===== src/rtl/pipe_ctrl_pkg.sv =====
// Shared definitions for the pipeline stall/flush controller: controller states,
// the hard-wired zero register and the default multiply/divide latency.
package pipe_ctrl_pkg;

   typedef enum logic [1:0] {
      INIT    = 2'b00,
      RUN     = 2'b01,
      MD_WAIT = 2'b10
   } ctrl_state_t;

   localparam logic [4:0] REG_ZERO        = 5'd0;
   localparam int         MDU_LAT_DEFAULT = 32;

   // Bits needed to hold MDU_LAT-1; a latency of 1 still needs one bit.
   function automatic int timer_width(input int lat);
      return (lat > 1) ? $clog2(lat) : 1;
   endfunction

endpackage


===== src/rtl/md_timer.sv =====
// Down-counter that tracks how many busy cycles remain for the MULT/DIV unit.
// A load presets MDU_LAT-1; zero flags the final busy cycle.
module md_timer
   import pipe_ctrl_pkg::*;
#(
   parameter int MDU_LAT = MDU_LAT_DEFAULT
) (
   input  logic clk,
   input  logic reset,
   input  logic load,
   input  logic dec,
   output logic zero
);

   localparam int            W        = timer_width(MDU_LAT);
   localparam logic [W-1:0]  LOAD_VAL = W'(MDU_LAT - 1);

   logic [W-1:0] count;

   always_ff @(posedge clk or posedge reset) begin
      if (reset) begin
         count <= '0;
      end else if (load) begin
         count <= LOAD_VAL;
      end else if (dec && (count != '0)) begin
         count <= count - W'(1);
      end
   end

   assign zero = (count == '0);

endmodule


===== src/rtl/pipe_hazard_ctrl.sv =====
// Stall/flush controller for the 5-stage pipeline: load-use, branch-operand and
// imem-wait hazards, plus interlocking against the multi-cycle MULT/DIV unit.
module pipe_hazard_ctrl
   import pipe_ctrl_pkg::*;
#(
   parameter int MDU_LAT = MDU_LAT_DEFAULT,
   parameter int CNT_W   = 16
) (
   input  logic             clk,
   input  logic             reset,
   input  logic [4:0]       id_rs,
   input  logic [4:0]       id_rt,
   input  logic             id_uses_rs,
   input  logic             id_uses_rt,
   input  logic             id_branch,
   input  logic             id_branch_taken,
   input  logic             id_jump,
   input  logic             id_md_start,
   input  logic             id_md_read,
   input  logic             ex_regwrite,
   input  logic             ex_memtoreg,
   input  logic [4:0]       ex_rd,
   input  logic             imem_ready,
   output logic             pc_en,
   output logic             if2id_en,
   output logic             if2id_flush,
   output logic             id2ex_flush,
   output logic             md_go,
   output logic             md_busy,
   output logic [CNT_W-1:0] stall_count
);

   ctrl_state_t state;
   logic        active;
   logic        rs_hit;
   logic        rt_hit;
   logic        lu;
   logic        br;
   logic        md;
   logic        stall;
   logic        timer_zero;

   // Writes to $zero never create a dependency.
   assign rs_hit = (ex_rd != REG_ZERO) && (id_rs == ex_rd);
   assign rt_hit = (ex_rd != REG_ZERO) && (id_rt == ex_rd);

   assign active  = (state == RUN) || (state == MD_WAIT);
   assign lu      = ex_memtoreg && ((id_uses_rs && rs_hit) || (id_uses_rt && rt_hit));
   assign br      = id_branch && ex_regwrite && (rs_hit || rt_hit);
   assign md      = (state == MD_WAIT) && (id_md_start || id_md_read);
   assign stall   = active && (lu || br || md || !imem_ready);

   assign md_go   = (state == RUN) && id_md_start && !stall;
   assign md_busy = (state == MD_WAIT);

   always_comb begin
      pc_en       = 1'b0;
      if2id_en    = 1'b0;
      if2id_flush = 1'b0;
      id2ex_flush = 1'b0;
      if (!active) begin
         if2id_flush = 1'b1;
         id2ex_flush = 1'b1;
      end else if (stall) begin
         id2ex_flush = 1'b1;
      end else begin
         pc_en       = 1'b1;
         if2id_en    = 1'b1;
         if2id_flush = id_branch_taken || id_jump;
      end
   end

   md_timer #(
      .MDU_LAT (MDU_LAT)
   ) u_md_timer (
      .clk   (clk),
      .reset (reset),
      .load  (md_go),
      .dec   (md_busy),
      .zero  (timer_zero)
   );

   // Stall cycles are only counted once the pipeline is running.
   always_ff @(posedge clk or posedge reset) begin
      if (reset) begin
         state       <= INIT;
         stall_count <= '0;
      end else begin
         case (state)
            INIT:    state <= RUN;
            RUN:     if (md_go) state <= MD_WAIT;
            MD_WAIT: if (timer_zero) state <= RUN;
            default: state <= INIT;
         endcase
         if (stall && (stall_count != '1)) begin
            stall_count <= stall_count + CNT_W'(1);
         end
      end
   end

endmodule


===== config.mk =====
export PLATFORM = ihp-sg13g2
export DESIGN_NAME = pipe_hazard_ctrl
export DESIGN_NICKNAME = d
export VERILOG_FILES = /design/src/rtl/pipe_ctrl_pkg.sv /design/src/rtl/md_timer.sv /design/src/rtl/pipe_hazard_ctrl.sv
export SDC_FILE = /design/constraint.sdc
export NUM_CORES = 1
export LEC_CHECK = 0
export ABC_CLOCK_PERIOD_IN_PS = 3400
export BUFFER_PORTS_ARGS = -buffer_cell sg13g2_buf_2
export CORE_MARGIN = 25
export CORE_UTILIZATION = 55
export CTS_CLUSTER_SIZE = 4
export DETAILED_ROUTE_END_ITERATION = 7
export PLACE_DENSITY_LB_ADDON = 0.15
export RECOVER_POWER = 50
export SYNTH_ARGS = -nofsm -noshare
export SYNTH_HDL_FRONTEND = slang
export SYNTH_HIERARCHICAL = 1
export SYNTH_SLANG_ARGS = --single-unit

===== constraint.sdc =====
create_clock -name clk -period 3.4 [get_ports clk]
set_clock_uncertainty 0.15 [all_clocks]
set_input_delay 0.17 -clock clk [delete_from_list [all_inputs] [get_ports clk]]
set_output_delay 0.17 -clock clk [all_outputs]
set_load 0.01 [all_outputs]

# --- Word level (Yosys, flattened, before mapping) ---
# Index checks and enable logic that the tools add are counted.
classes:
  n_addsub: 2
  n_eq_ne: 7
  n_mux: 11
  reduce_logical: 29
ops:
  columns: ["cell", "n"]
  rows:
  - ["$add A16 B1 Y16 const B", 1]
  - ["$ne A16 B16 Y1 const B", 1]
  - ["$logic_and A1 B1 Y1", 13]
  - ["$eq A5 B5 Y1", 2]
  - ["$mux W5", 2]
  - ["$reduce_bool A5 Y1", 2]
  - ["$logic_or A1 B1 Y1", 8]
  - ["$mux W1", 6]
  - ["$pmux W2 S3", 1]
  - ["$logic_not A5 Y1", 1]
  - ["$sub A5 B1 Y5 const B", 1]
  - ["$mux W2", 2]
  - ["$ne A2 B2 Y1 const B", 2]
  - ["$eq A2 B1 Y1 const B", 1]
  - ["$eq A2 B2 Y1 const B", 1]
  - ["$logic_not A1 Y1", 2]
  - ["$logic_not A2 Y1", 1]
  - ["$reduce_and A2 Y1", 1]
  - ["$reduce_bool A2 Y1", 1]
word_totals:
  reg_bits: 23
  inputBits: 27
  out_inout_bits: 22
  wordCells: 52

# --- Depth between registers and ports, before layout ---
# Gate-level depths: netlist (run 1).
logic_depth:
  depth_word: 13
  mapped_depth: 10
  mapped_depth_nobuf: 9

# --- Hierarchy ---
# Netlist (run 1), hierarchy kept.
by_module_without_submodules:
  columns: ["module", "n_inst", "cells_each", "area_each_um2"]
  rows:
  - ["pipe_hazard_ctrl", 1, 120, 1977.7]
  - ["md_timer", 1, 28, 468.1]

# --- Worst setup path after synthesis (run 1) ---
# Ideal clock, no wire load.
synth_path:
  path_kind: "register -> register"
  startpoint: "register state[1]"
  endpoint: "register u_md_timer.count[2]"
  setup_ns: 0.123
  arrival_ns: 1.282
  path_slack_ns: 1.845
  stages_incl_launch_ff: 10
  path_buffers: 1
  synth_period_minus_slack_ns: 1.555
  path_cell_list: "dfrbpq_1 -> nor2b_1 -> o21ai_1 -> and2_1 -> o21ai_1 -> nor2_2 -> buf_2 -> nand3_1 -> nor2_1 -> nand3b_1"
synth_between:
  elab_chain_cells: 8
synth_lines:
  columns: ["element", "line_no", "text"]
  rows:
  - ["start, declared", "pipe_hazard_ctrl.sv:33", "ctrl_state_t state;"]
  - ["start signal, assigned", "pipe_hazard_ctrl.sv:86", "state <= INIT;"]
  - ["start signal, assigned", "pipe_hazard_ctrl.sv:90", "INIT: state <= RUN;"]
  - ["start signal, assigned", "pipe_hazard_ctrl.sv:91", "RUN: if (md_go) state <= MD_WAIT;"]
  - ["$eq A2 B2 Y1 *", "pipe_hazard_ctrl.sv:54", "assign md_busy = (state == MD_WAIT);"]
  - ["net md_busy", "pipe_hazard_ctrl.sv:29", "output logic md_busy,"]
  - ["$logic_and A1 B1 Y1", "pipe_hazard_ctrl.sv:50", "assign md = (state == MD_WAIT) && (id_md_start || id_md_read);"]
  - ["$logic_or A1 B1 Y1 (2 in a row)", "pipe_hazard_ctrl.sv:51", "assign stall = active && (lu || br || md || !imem_ready);"]
  - ["$logic_and A1 B1 Y1 *", "pipe_hazard_ctrl.sv:51", null]
  - ["$logic_not A1 Y1 *", "pipe_hazard_ctrl.sv:53", "assign md_go = (state == RUN) && id_md_start && !stall;"]
  - ["$logic_and A1 B1 Y1 *", "pipe_hazard_ctrl.sv:53", null]
  - ["net md_go", "pipe_hazard_ctrl.sv:28", "output logic md_go,"]
  - ["$mux W5 or $reduce_bool A2 Y1 (tied branches)", null, null]
  - ["end signal, assigned", "md_timer.sv:26", "count <= count - W'(1);"]
  - ["end, declared", "md_timer.sv:18", "logic [W-1:0] count;"]
# The timed path passes the listed nets; every way through them passes the cells marked *.
# A chain may end at the register's enable or synchronous reset.

# --- Worst setup path in the final report (run 1) ---
layout_path:
  startpoint: "register stall_count[0]"
  endpoint: "register stall_count[7]"
layout_between:
  elab_chain_cells: 2
layout_lines:
  columns: ["element", "line_no", "text"]
  rows:
  - ["start, declared", "pipe_hazard_ctrl.sv:30", "output logic [CNT_W-1:0] stall_count"]
  - ["start signal, assigned", "pipe_hazard_ctrl.sv:96", "stall_count <= stall_count + CNT_W'(1);"]
  - ["branches (longest 2 deep; another with $add A16 B1 Y16)", null, null]
# Parallel ways; which one is timed is not known.

==> flow_metrics.py, run 1 <==
metrics = {
    "floorplan": {
        "die_w_um": 116.7,
        "io_pins": 49,
        "nWellTaps": 0,
        "core_sq_um": 4257,
        "die_y_um": 116.7,
        "start_util_pct": 57.46,
        "die_area_sq_um": 13620,
        "rows": 17,
    },
    "cts": {
        "root_buffer": "buf_2",
        "cts_tree": "done",
        "cts.clk_slew.worst_paths_ps": 70,
        "hold_buffers": 0,
        "clk_path_buf_depth": 2,
        "htreeDepth": 2,
        "cts_num_sinks": 23,
        "clock_latency_ps": 200,
        "cts_made_buffers": 5,
        "cts.repair.resized": 0,
        "post_cts.repair.setup_buffers": 0,
    },
    "placed_design": {
        "gp_congestion": 0.5263,
        "port_buffers": 48,
        "dp_hpwl_mm": 4.350,
        "post-place-ws_ps": 1688,
    },
    "drt": {
        "viasPerCell": 5.800,
        "drt_iter0_drc": 63,
        "ant_nets": 0,
        "routed_wirelength_mm": 5.080,
        "remaining_drc_errors": 0,
        "drt_pass1_iterations": 4,
        "wire_per_inst_um": 24.78,
        "dr_total_vias": 1189,
    },
    "sta": {
        "fanout_violations": 0,
        "final_hold_viol_count": 0,
        "rsz0062_at_grt": "false",
        "relSlewSlack_pct": 88.37,
        "fmax_mhz": 568.5,
        "holdWs_ps": 23.79,
        "fin_tns_setup_ps": 0,
        "layout_min_cycle_time_ps": 1759,
        "worst_pin_slew_ps": 291.6,
        "setup_viol": 0,
        "period_share_pct": 51.73,
        "slew_violations": 0,
        "layout_setup_ws_ps": 1641,
    },
    "setup_path": {
        "r2r_slack_ps": 1640,
        "crit_end": "stall_count[7]",
        "crit_fanout": 8,
        "critPathArrivalTime_ps": 1690,
        "r2r_end": "stall_count[7]",
        "crit_path_start_kind": "register",
        "required_ps": 3330,
        "cp-startpoint": "stall_count[0]",
        "worstSetupPathType": "register to register",
        "r2r_start": "stall_count[0]",
        "crit_path_end_kind": "register",
        "r2r_cells": 7,
    },
    "run": {
        "max_cap_violations": 0,
    },
    "status": {
        "outcome": "complete, no violations",
    },
    "yosys": {
        "syn_nets": 175,
        "synthFlopType": "dfrbpq_1",
        "ys_seq_elements": 23,
        "yosys-top-cells-area": "dfrbpq_1, xor2_1, nand2_1, nor4_1, nor3_1",
        "synth_most_common_cell": "dfrbpq_1",
        "synth_top_area_share_pct": 46.07,
        "syn_inst": 148,
        "synth_area_sq_um": 2446,
        "syn_area_per_cell_sq_um": 16.53,
        "yosys_warnings": 4,
        "yosysSeqAreaShare_pct": 46.07,
        "yosysUniqueCellTypes": 28,
        "synth_top_area_cell": "dfrbpq_1",
        "synthTopCellsByCount": "dfrbpq_1, xor2_1, nand2_1",
    },
    "finish": {
        "drive_gt1_share_pct": 22.44,
        "final-seq-area_sq_um": 1127,
        "multiInputGateArea_sq_um": 1225,
        "fillers": 230,
        "nets": 233,
        "syn_to_final_growth_pct": 19.14,
        "n_antenna_cell": 0,
    },
    "global_routing": {
        "grt_pass1_vias": 1147,
        "grt_overflow": 0,
        "grt_max_degree": 9,
        "antenna_found_initial": 0,
        "grt_pass1_wl_mm": 7.848,
        "gr-usage-all-layers_pct": 5.257,
    },
    "power": {
        "ir_drop_v": 0.001872,
        "fin_total_pwr_w": 0.0008333,
        "p_leak_nw": 94.91,
        "p_per_area_nw_per_um2": 286.0,
    },
    "hold_path": {
        "hold_path_class": "input port to register",
    },
}
==> worst min path at each step <==
stage                          from              end  slack [ps]  cells past startpoint
floorplan           stall_count[10]  stall_count[10]         140                      1
global placement     stall_count[4]   stall_count[4]         130                      1
detailed placement  stall_count[10]  stall_count[10]         140                      1
CTS                     id_md_start         state[1]          20                      3
global route            id_md_start         state[1]          10                      3
finish                  id_md_start         state[1]          20                      3
==> through the flow <==
stage               area, sq um  instances  utilization, %
floorplan                  2446        148               -
global placement           2885        199           67.77
detailed placement         2885        199           67.77
CTS                        2936        205           68.97
global route               2914        205           68.46
finish                     2914        205           68.46
==> logic make-up after synthesis <==
family                    after synthesis  synth area share (%)
and+or+nand+nor                        70                 27.52
muxes                                   4                 2.967
xor gates and xnor gates               23                 13.65
buffers and inverters                  13                 3.858
DFF                                    23                 46.07
AOI/OAI and AO/OA                      15                 5.933
==> worst max-delay path: stages, from the launching register on <==
cell	delay, ps
dfrbpq_1	260
nand2_2	80
nor4_2	200
nand4_1	290
nor4_2	260
buf_1	210
nor4_1	80
xor2_1	110
==> layout make-up <==
| cell class | instances | share of cell area [%] |
|---|---|---|
| flip-flops and latches | 23 | 38.67 |
| clock buffers | 5 | 1.557 |
| repair buffers | 54 | 15.69 |
| inverters | 10 | 1.868 |
| multi-input cells | 112 | 42.03 |
| clock inverters | 1 | 0.1868 |
==> state kept, by name, summed over array words and instances (netlist names) <==
name / flops
stall_count: 16
u_md_timer/count: 5
state: 2
==> report_power, final <==
group / switching [W] / total [W] / internal (W)
logic: 0.000121 / 0.000222 / 0.000102
clock network: 0.0000547 / 0.0000851 / 0.0000303
registers: 0.0000562 / 0.000526 / 0.000470
==> placed cells by master, fill, tap and decap left out, drive strengths merged <==
master / Yosys / final
buf: 3 / 59
dfrbpq: 23 / 23
xor2: 19 / 19
nand2: 17 / 17
inv: 10 / 11
nor4: 11 / 11
nor3: 10 / 10
o21ai: 10 / 10
nand3: 6 / 6
nor2: 6 / 6
nand4: 5 / 5
nand2b: 4 / 4
xnor2: 4 / 4
mux2: 4 / 4
and2: 3 / 3
nand3b: 3 / 3
a21oi: 2 / 2
nor2b: 2 / 2
a21o: 2 / 2
a22oi: 1 / 1
or3: 1 / 1
or2: 1 / 1
or4: 1 / 1
==> per-layer routing <==
layer   vias up  wire length, um  track usage [%]  part of all wire (%)
Metal5        -                0                0                     0
Metal4        0              127                0                   2.5
Metal3       35             1990            7.537                    39
Metal2      510             2962            14.32                    58
Metal1      644                -                -                     -
No activity file was read; power rests on OpenSTA's default activity.
==> run 2, diff against run 1 <==
- ABC_AREA: default -> 1
- ABC_CLOCK_PERIOD_IN_PS: 3400 -> 1500
- CORE_UTILIZATION: 55 -> 47
- clock period: 3.4 -> 1.5 ns (I/O delays scaled with it)
==> run 2 against run 1 <==
  * Die area rose by 12%
  * Largest cell class unchanged
  * Power rose by 130%
  * Worst hold slack improved by 3.2 ps
  * Maximum frequency rose by 13%
  * Sequential share of layout area fell by 4.5 points
  * Final cell count rose by 27%
  * The flow now finishes with violations (setup timing)
  * Via count rose by 7.4%
  * Synthesized cell count rose by 24%
  * Global-route usage fell by 0.54 points
  * Sequential cell count did not move
  * Synthesized area rose by 4.2%
  * Register-to-register slack got worse by 1700 ps
==> flow_metrics.py, run 2 <==
metrics = {
    "placed_design": {
        "gp_congestion": 0.5457,
        "dp_hpwl_mm": 4.340,
        "port_buffers": 48,
        "place_area_sq_um": 3084,
    },
    "global_routing": {
        "grt_pass1_vias": 1305,
        "antenna_found_initial": 0,
        "gr-usage-all-layers_pct": 4.720,
        "grt_max_degree": 9,
        "grt_pass1_wl_mm": 8.028,
        "grt_overflow": 0,
    },
    "setup_path": {
        "cp_slowest_cell": "dfrbpq_2",
        "path_buf_inv": 1,
        "slowest_delay_ps": 190,
        "r2r_end": "stall_count[5]",
        "crit_path_frequent_cell": "nand3_1",
        "critPathArrivalTime_ps": 1470,
        "crit_path_end_kind": "register",
        "crit_fanout": 6,
        "path_cells": "nand3_1 -> nor2_2 -> nand3_1 -> nor3_2 -> nand3_1 -> nor3_2 -> nand2_2 -> nand2_2 -> buf_2 -> nand2_1 -> o21ai_1",
        "crit_path_start_kind": "register",
        "r2r_cells": 11,
        "r2r_start": "stall_count[2]",
        "crit_family": "simple AND/OR/NAND/NOR gates",
        "r2r_slack_ps": -50,
        "required_ps": 1420,
        "cp-startpoint": "stall_count[2]",
        "worstSetupPathType": "register to register",
    },
    "drt": {
        "drt_pass1_iterations": 4,
        "remaining_drc_errors": 0,
        "dr_wl_metal4_um": 35,
        "ant_nets": 0,
        "viasPerCell": 4.912,
        "routed_wirelength_mm": 5.262,
        "wl_metal3_mm": 2.378,
        "dr_total_vias": 1277,
        "wl_metal2_mm": 2.848,
        "wire_per_inst_um": 20.24,
        "drt_iter0_drc": 55,
    },
    "cts": {
        "cts_num_sinks": 23,
        "cts_made_buffers": 5,
        "clk_path_buf_depth": 2,
        "clock_latency_ps": 190,
        "cts_tree": "done",
        "cts.clk_slew.worst_paths_ps": 40,
        "root_buffer": "buf_4",
        "htreeDepth": 2,
    },
    "yosys": {
        "synth_area_sq_um": 2547,
        "synth_top_area_share_pct": 44.23,
        "syn_area_per_cell_sq_um": 13.84,
        "synth-simple-area-share_pct": 31.34,
        "synthFlopType": "dfrbpq_1",
        "synthTopCellsByCount": "nand2_1, dfrbpq_1, inv_1",
        "yosys.area_share.xor_xnor_pct": 9.687,
        "yosys-top-cells-area": "dfrbpq_1, nand2_1, xnor2_1, nor2_1, o21ai_1",
        "syn_inst": 184,
        "ys_seq_elements": 23,
        "synth_top_area_cell": "dfrbpq_1",
        "synth_comb_area_leader": "simple AND/OR/NAND/NOR gates",
        "syn_nets": 211,
        "yosysSeqAreaShare_pct": 44.23,
        "muxShareOfSynthArea_pct": 0,
        "synth_compound_area_share_pct": 8.617,
        "yosysUniqueCellTypes": 23,
        "yosys_warnings": 4,
        "synth_most_common_cell": "nand2_1",
    },
    "floorplan": {
        "io_pins": 49,
        "rows": 19,
        "die_w_um": 123.6,
        "nWellTaps": 0,
        "core_sq_um": 5240,
        "die_area_sq_um": 15280,
        "die_y_um": 123.6,
        "start_util_pct": 48.61,
    },
    "finish": {
        "final_cell_mix": "buf_2, nand2_1, inv_1, dfrbpq_1, buf_1",
        "fin_area_sq_um": 3317,
        "top_regs": "stall_count x16, u_md_timer/count x5, state x2",
        "nets": 288,
        "largest-register": "stall_count",
        "n_antenna_cell": 0,
        "postLayoutCoreUtil_pct": 63.30,
        "largest_reg_flops": 16,
        "final-seq-area_sq_um": 1132,
        "fillers": 313,
        "drive_gt1_share_pct": 32.69,
        "final_common_cell": "buf_2",
        "syn_to_final_growth_pct": 30.20,
        "multiInputGateArea_sq_um": 1325,
    },
    "sta": {
        "relSlewSlack_pct": 90.83,
        "setup_viol": 14,
        "layout_setup_ws_ps": -49.78,
        "final_hold_viol_count": 0,
        "fanout_violations": 0,
        "fmax_mhz": 645.3,
        "layout_min_cycle_time_ps": 1550,
        "period_share_pct": 103.3,
        "slew_violations": 0,
        "rsz0062_at_grt": "true",
        "worst_pin_slew_ps": 229.8,
        "holdWs_ps": 26.95,
    },
    "power": {
        "fin_total_pwr_w": 0.001953,
        "p_per_area_nw_per_um2": 588.9,
        "p_leak_nw": 131.9,
        "ir_drop_v": 0.005680,
    },
    "status": {
        "outcome": "complete, but fails checks",
        "violations": "setup timing",
    },
    "run": {
        "max_cap_violations": 0,
    },
    "hold_path": {
        "hold_path_class": "input port to asynchronous set/reset pin",
    },
}
[run 2: final cells by class]
cell class / instances / share of cell area [%]
Inverter: 23 / 3.775
Timing Repair Buffer: 72 / 19.80
Multi-Input combinational cell: 136 / 39.93
Sequential cell: 23 / 34.14
Clock buffer: 5 / 2.188
Clock inverter: 1 / 0.1641
[run 2: timing repair]
item / 4_1_cts / 5_1_grt
pin swaps: 2 / 4
setup endpoints to repair: 14 / 21
hold endpoints to repair: 1 / 0
hold buffers: 1 / 0
gates resized for setup: 4 / 17
setup buffers: 4 / 2
[run 2: through the flow]
step | TNS (ps) | setup WS (ps) | std cells
after floorplan | -2184 | -181.4 | 184
after global placement | 0 | 30.42 | 247
after detailed placement | -255.7 | -49.84 | 247
after CTS | -16.04 | -5.444 | 258
after global routing | -2873 | -222.0 | 260
final | -329.4 | -49.78 | 260
[run 2: power breakdown]
part,switching [W],internal (W),total [W]
clock network,0.000130,0.000125,0.000255
registers,0.0000585,0.00100,0.00106
logic,0.000338,0.000300,0.000637
[run 2: per-layer routing]
layer / up-vias / track usage [%] / part of all wire, %
Metal5: - / 0 / 0
Metal1: 754 / - / -
Metal2: 517 / 11.37 / 54
Metal4: 0 / 0 / 0.67
Metal3: 6 / 7.891 / 45
[run 2: worst max path at each step]
stage	end	slack, ps	cells past startpoint
global placement	stall_count[14]	30	9
floorplan	stall_count[0]	-180	10
detailed placement	stall_count[13]	-50	9
finish	stall_count[5]	-50	11
CTS	stall_count[10]	-5	11
global route	stall_count[7]	-220	11
[run 2: logic make-up (layout without fill, tap and decap cells)]
family | after synthesis | count (layout)
AO/OA/AOI/OAI | 23 | 23
XOR/XNOR | 17 | 17
buffers and inverters | 25 | 101
flip-flops | 23 | 23
AND/OR/NAND/NOR | 96 | 96
[run 2: worst reg2reg max path, stage by stage (launching register included)]
cell      delay, ps
dfrbpq_2        190
nand3_1         130
nor2_2           90
nand3_1         120
nor3_2          110
nand3_1         130
nor3_2          150
nand2_2          90
nand2_2          70
buf_2           110
nand2_1          50
o21ai_1          40
==> run 3, diff against run 2 <==
- ABC_AREA: 1 -> default
- CORE_UTILIZATION: 47 -> 46
==> run 3 against run 2 <==
  * The run still ends with setup timing unresolved
  * Combinational power increased by 0.6%
  * Global-route usage up 0.35 points
  * Sequential power increased by 12%
  * Critical path depth fell by 3
  * Sequential share of layout area up 1.2 points
  * Routed wire length rose by 5.2%
  * Die area is 1.1% lower
  * Design area decreased by 3.2%
  * Count of clock-buffer cells in the layout stayed put
  * Clock power about the same
  * Final cell count down 13%
  * Largest cell class unchanged
  * Largest power group unchanged
  * Highest routed layer unchanged
==> flow_metrics.py, run 3 (same netlist as run 1, synthesis figures left out) <==
metrics = {
    "status": {
        "outcome": "complete, but fails checks",
        "violations": "setup timing",
    },
    "global_routing": {
        "grt_overflow": 0,
        "antenna_found_initial": 0,
        "gr-usage-all-layers_pct": 5.075,
        "grt_max_degree": 9,
        "grt_pass1_wl_mm": 8.791,
        "grt_pass1_vias": 1333,
    },
    "finish": {
        "fin_cells": 225,
        "largest_reg_flops": 16,
        "largest-register": "stall_count",
        "final_cell_mix": "buf_2, xor2_1, dfrbpq_1, buf_1, nand2_1",
        "nets": 253,
        "top_regs": "stall_count x16, u_md_timer/count x5, state x2",
        "n_antenna_cell": 0,
        "final_common_cell": "buf_2",
        "syn_to_final_growth_pct": 31.31,
        "drive_gt1_share_pct": 33.78,
    },
    "hold_path": {
        "hold_path_class": "input port to asynchronous set/reset pin",
    },
    "drt": {
        "wire_per_inst_um": 24.61,
        "drt_iter0_drc": 94,
        "drt_pass1_iterations": 4,
        "ant_nets": 0,
        "viasPerCell": 6.009,
        "remaining_drc_errors": 0,
        "dr_total_vias": 1352,
        "routed_wirelength_mm": 5.537,
    },
    "floorplan": {
        "start_util_pct": 49.93,
        "io_pins": 49,
        "rows": 18,
        "die_area_sq_um": 15110,
        "core_sq_um": 4899,
        "die_y_um": 122.9,
        "die_w_um": 122.9,
        "nWellTaps": 0,
    },
    "cts": {
        "clk_path_buf_depth": 2,
        "cts_num_sinks": 23,
        "cts_made_buffers": 5,
        "cts_tree": "done",
        "htreeDepth": 2,
        "clock_latency_ps": 190,
        "cts.clk_slew.worst_paths_ps": 50,
        "root_buffer": "buf_4",
    },
    "power": {
        "ir_drop_v": 0.006901,
        "p_per_area_nw_per_um2": 648.5,
        "p_leak_nw": 122.2,
    },
    "setup_path": {
        "r2r_cells": 8,
        "crit_path_end_kind": "register",
        "crit_fanout": 3,
        "worstSetupPathType": "register to register",
        "crit_path_start_kind": "register",
        "required_ps": 1430,
        "critPathArrivalTime_ps": 1440,
    },
    "sta": {
        "slew_violations": 0,
        "fmax_mhz": 662.6,
        "final_hold_viol_count": 0,
        "holdWs_ps": 24.44,
        "rsz0062_at_grt": "true",
        "period_share_pct": 100.6,
        "relSlewSlack_pct": 86.35,
        "worst_pin_slew_ps": 342.3,
        "fanout_violations": 0,
        "layout_min_cycle_time_ps": 1509,
        "setup_viol": 1,
        "layout_setup_ws_ps": -9.142,
    },
    "placed_design": {
        "port_buffers": 48,
        "dp_hpwl_mm": 4.551,
        "placedCellCount": 208,
        "gp_congestion": 0.5044,
    },
    "run": {
        "max_cap_violations": 0,
    },
}
-- run 3: per-layer routing --
metal	GRT usage (%)	routed length, um
Metal5	0	0
Metal4	0	277
Metal3	7.345	2151
Metal2	13.69	3108
-- run 3: through the flow --
step	TNS (ps)	total power (W)	util [%]	instance area, sq um	setup WS (ps)
6_report	-9.142	0.002083	65.56	3211	-9.142
5_1_grt	-701.4	0.002208	65.56	3211	-86.93
4_1_cts	0	0.002057	63.37	3104	0.2027
3_5_place_dp	-100.1	0.001788	60.59	2968	-26.35
3_3_place_gp	0	0.001763	60.59	2968	12.16
2_1_floorplan	0	0.001488	-	2453	18.04
-- run 3: repair_timing --
item | CTS | global route
pin swaps | 4 | 9
hold buffers | 1 | 0
endpoints found under the setup margin | 11 | 20
gates resized for setup | 4 | 11
setup buffers | 2 | 8
hold endpoints to repair | 1 | 0
-- run 3: worst max-delay path, stage by stage, from the launching register on --
cell and delay, ps:
dfrbpq_2 190, inv_1 70, nor4_2 190, buf_2 130, nand2_2 60, nor3_2 90
nand3_1 150, nor4_2 170, mux2_1 190
-- run 3: worst paths after layout --
check | from | slack, ps | to
worst max-delay path | stall_count[5] | -9 | stall_count[14]
worst min-delay path | reset | 20 | state[1]
worst max register to register | stall_count[5] | -9 | stall_count[14]
worst min register to register | stall_count[10] | 160 | stall_count[10]
max in group asynchronous | reset | 890 | stall_count[13]
min in group clk | stall_count[10] | 160 | stall_count[10]
-- run 3: area by class of cell --
type / instances / area [sq um]
inverter: 10 / 54.43
fill: 260 / 1687
sequential: 23 / 1134
clock inverter: 1 / 5.443
multi-input combinational: 112 / 1265
timing repair buffer: 74 / 680.4
clock buffer: 5 / 72.58
-- run 3: report_power, final --
group / switching, W / internal [W]
clock: 0.000129 / 0.000125
sequential: 0.000108 / 0.00108
combinational: 0.000336 / 0.000304
total: 0.000574 / 0.00151
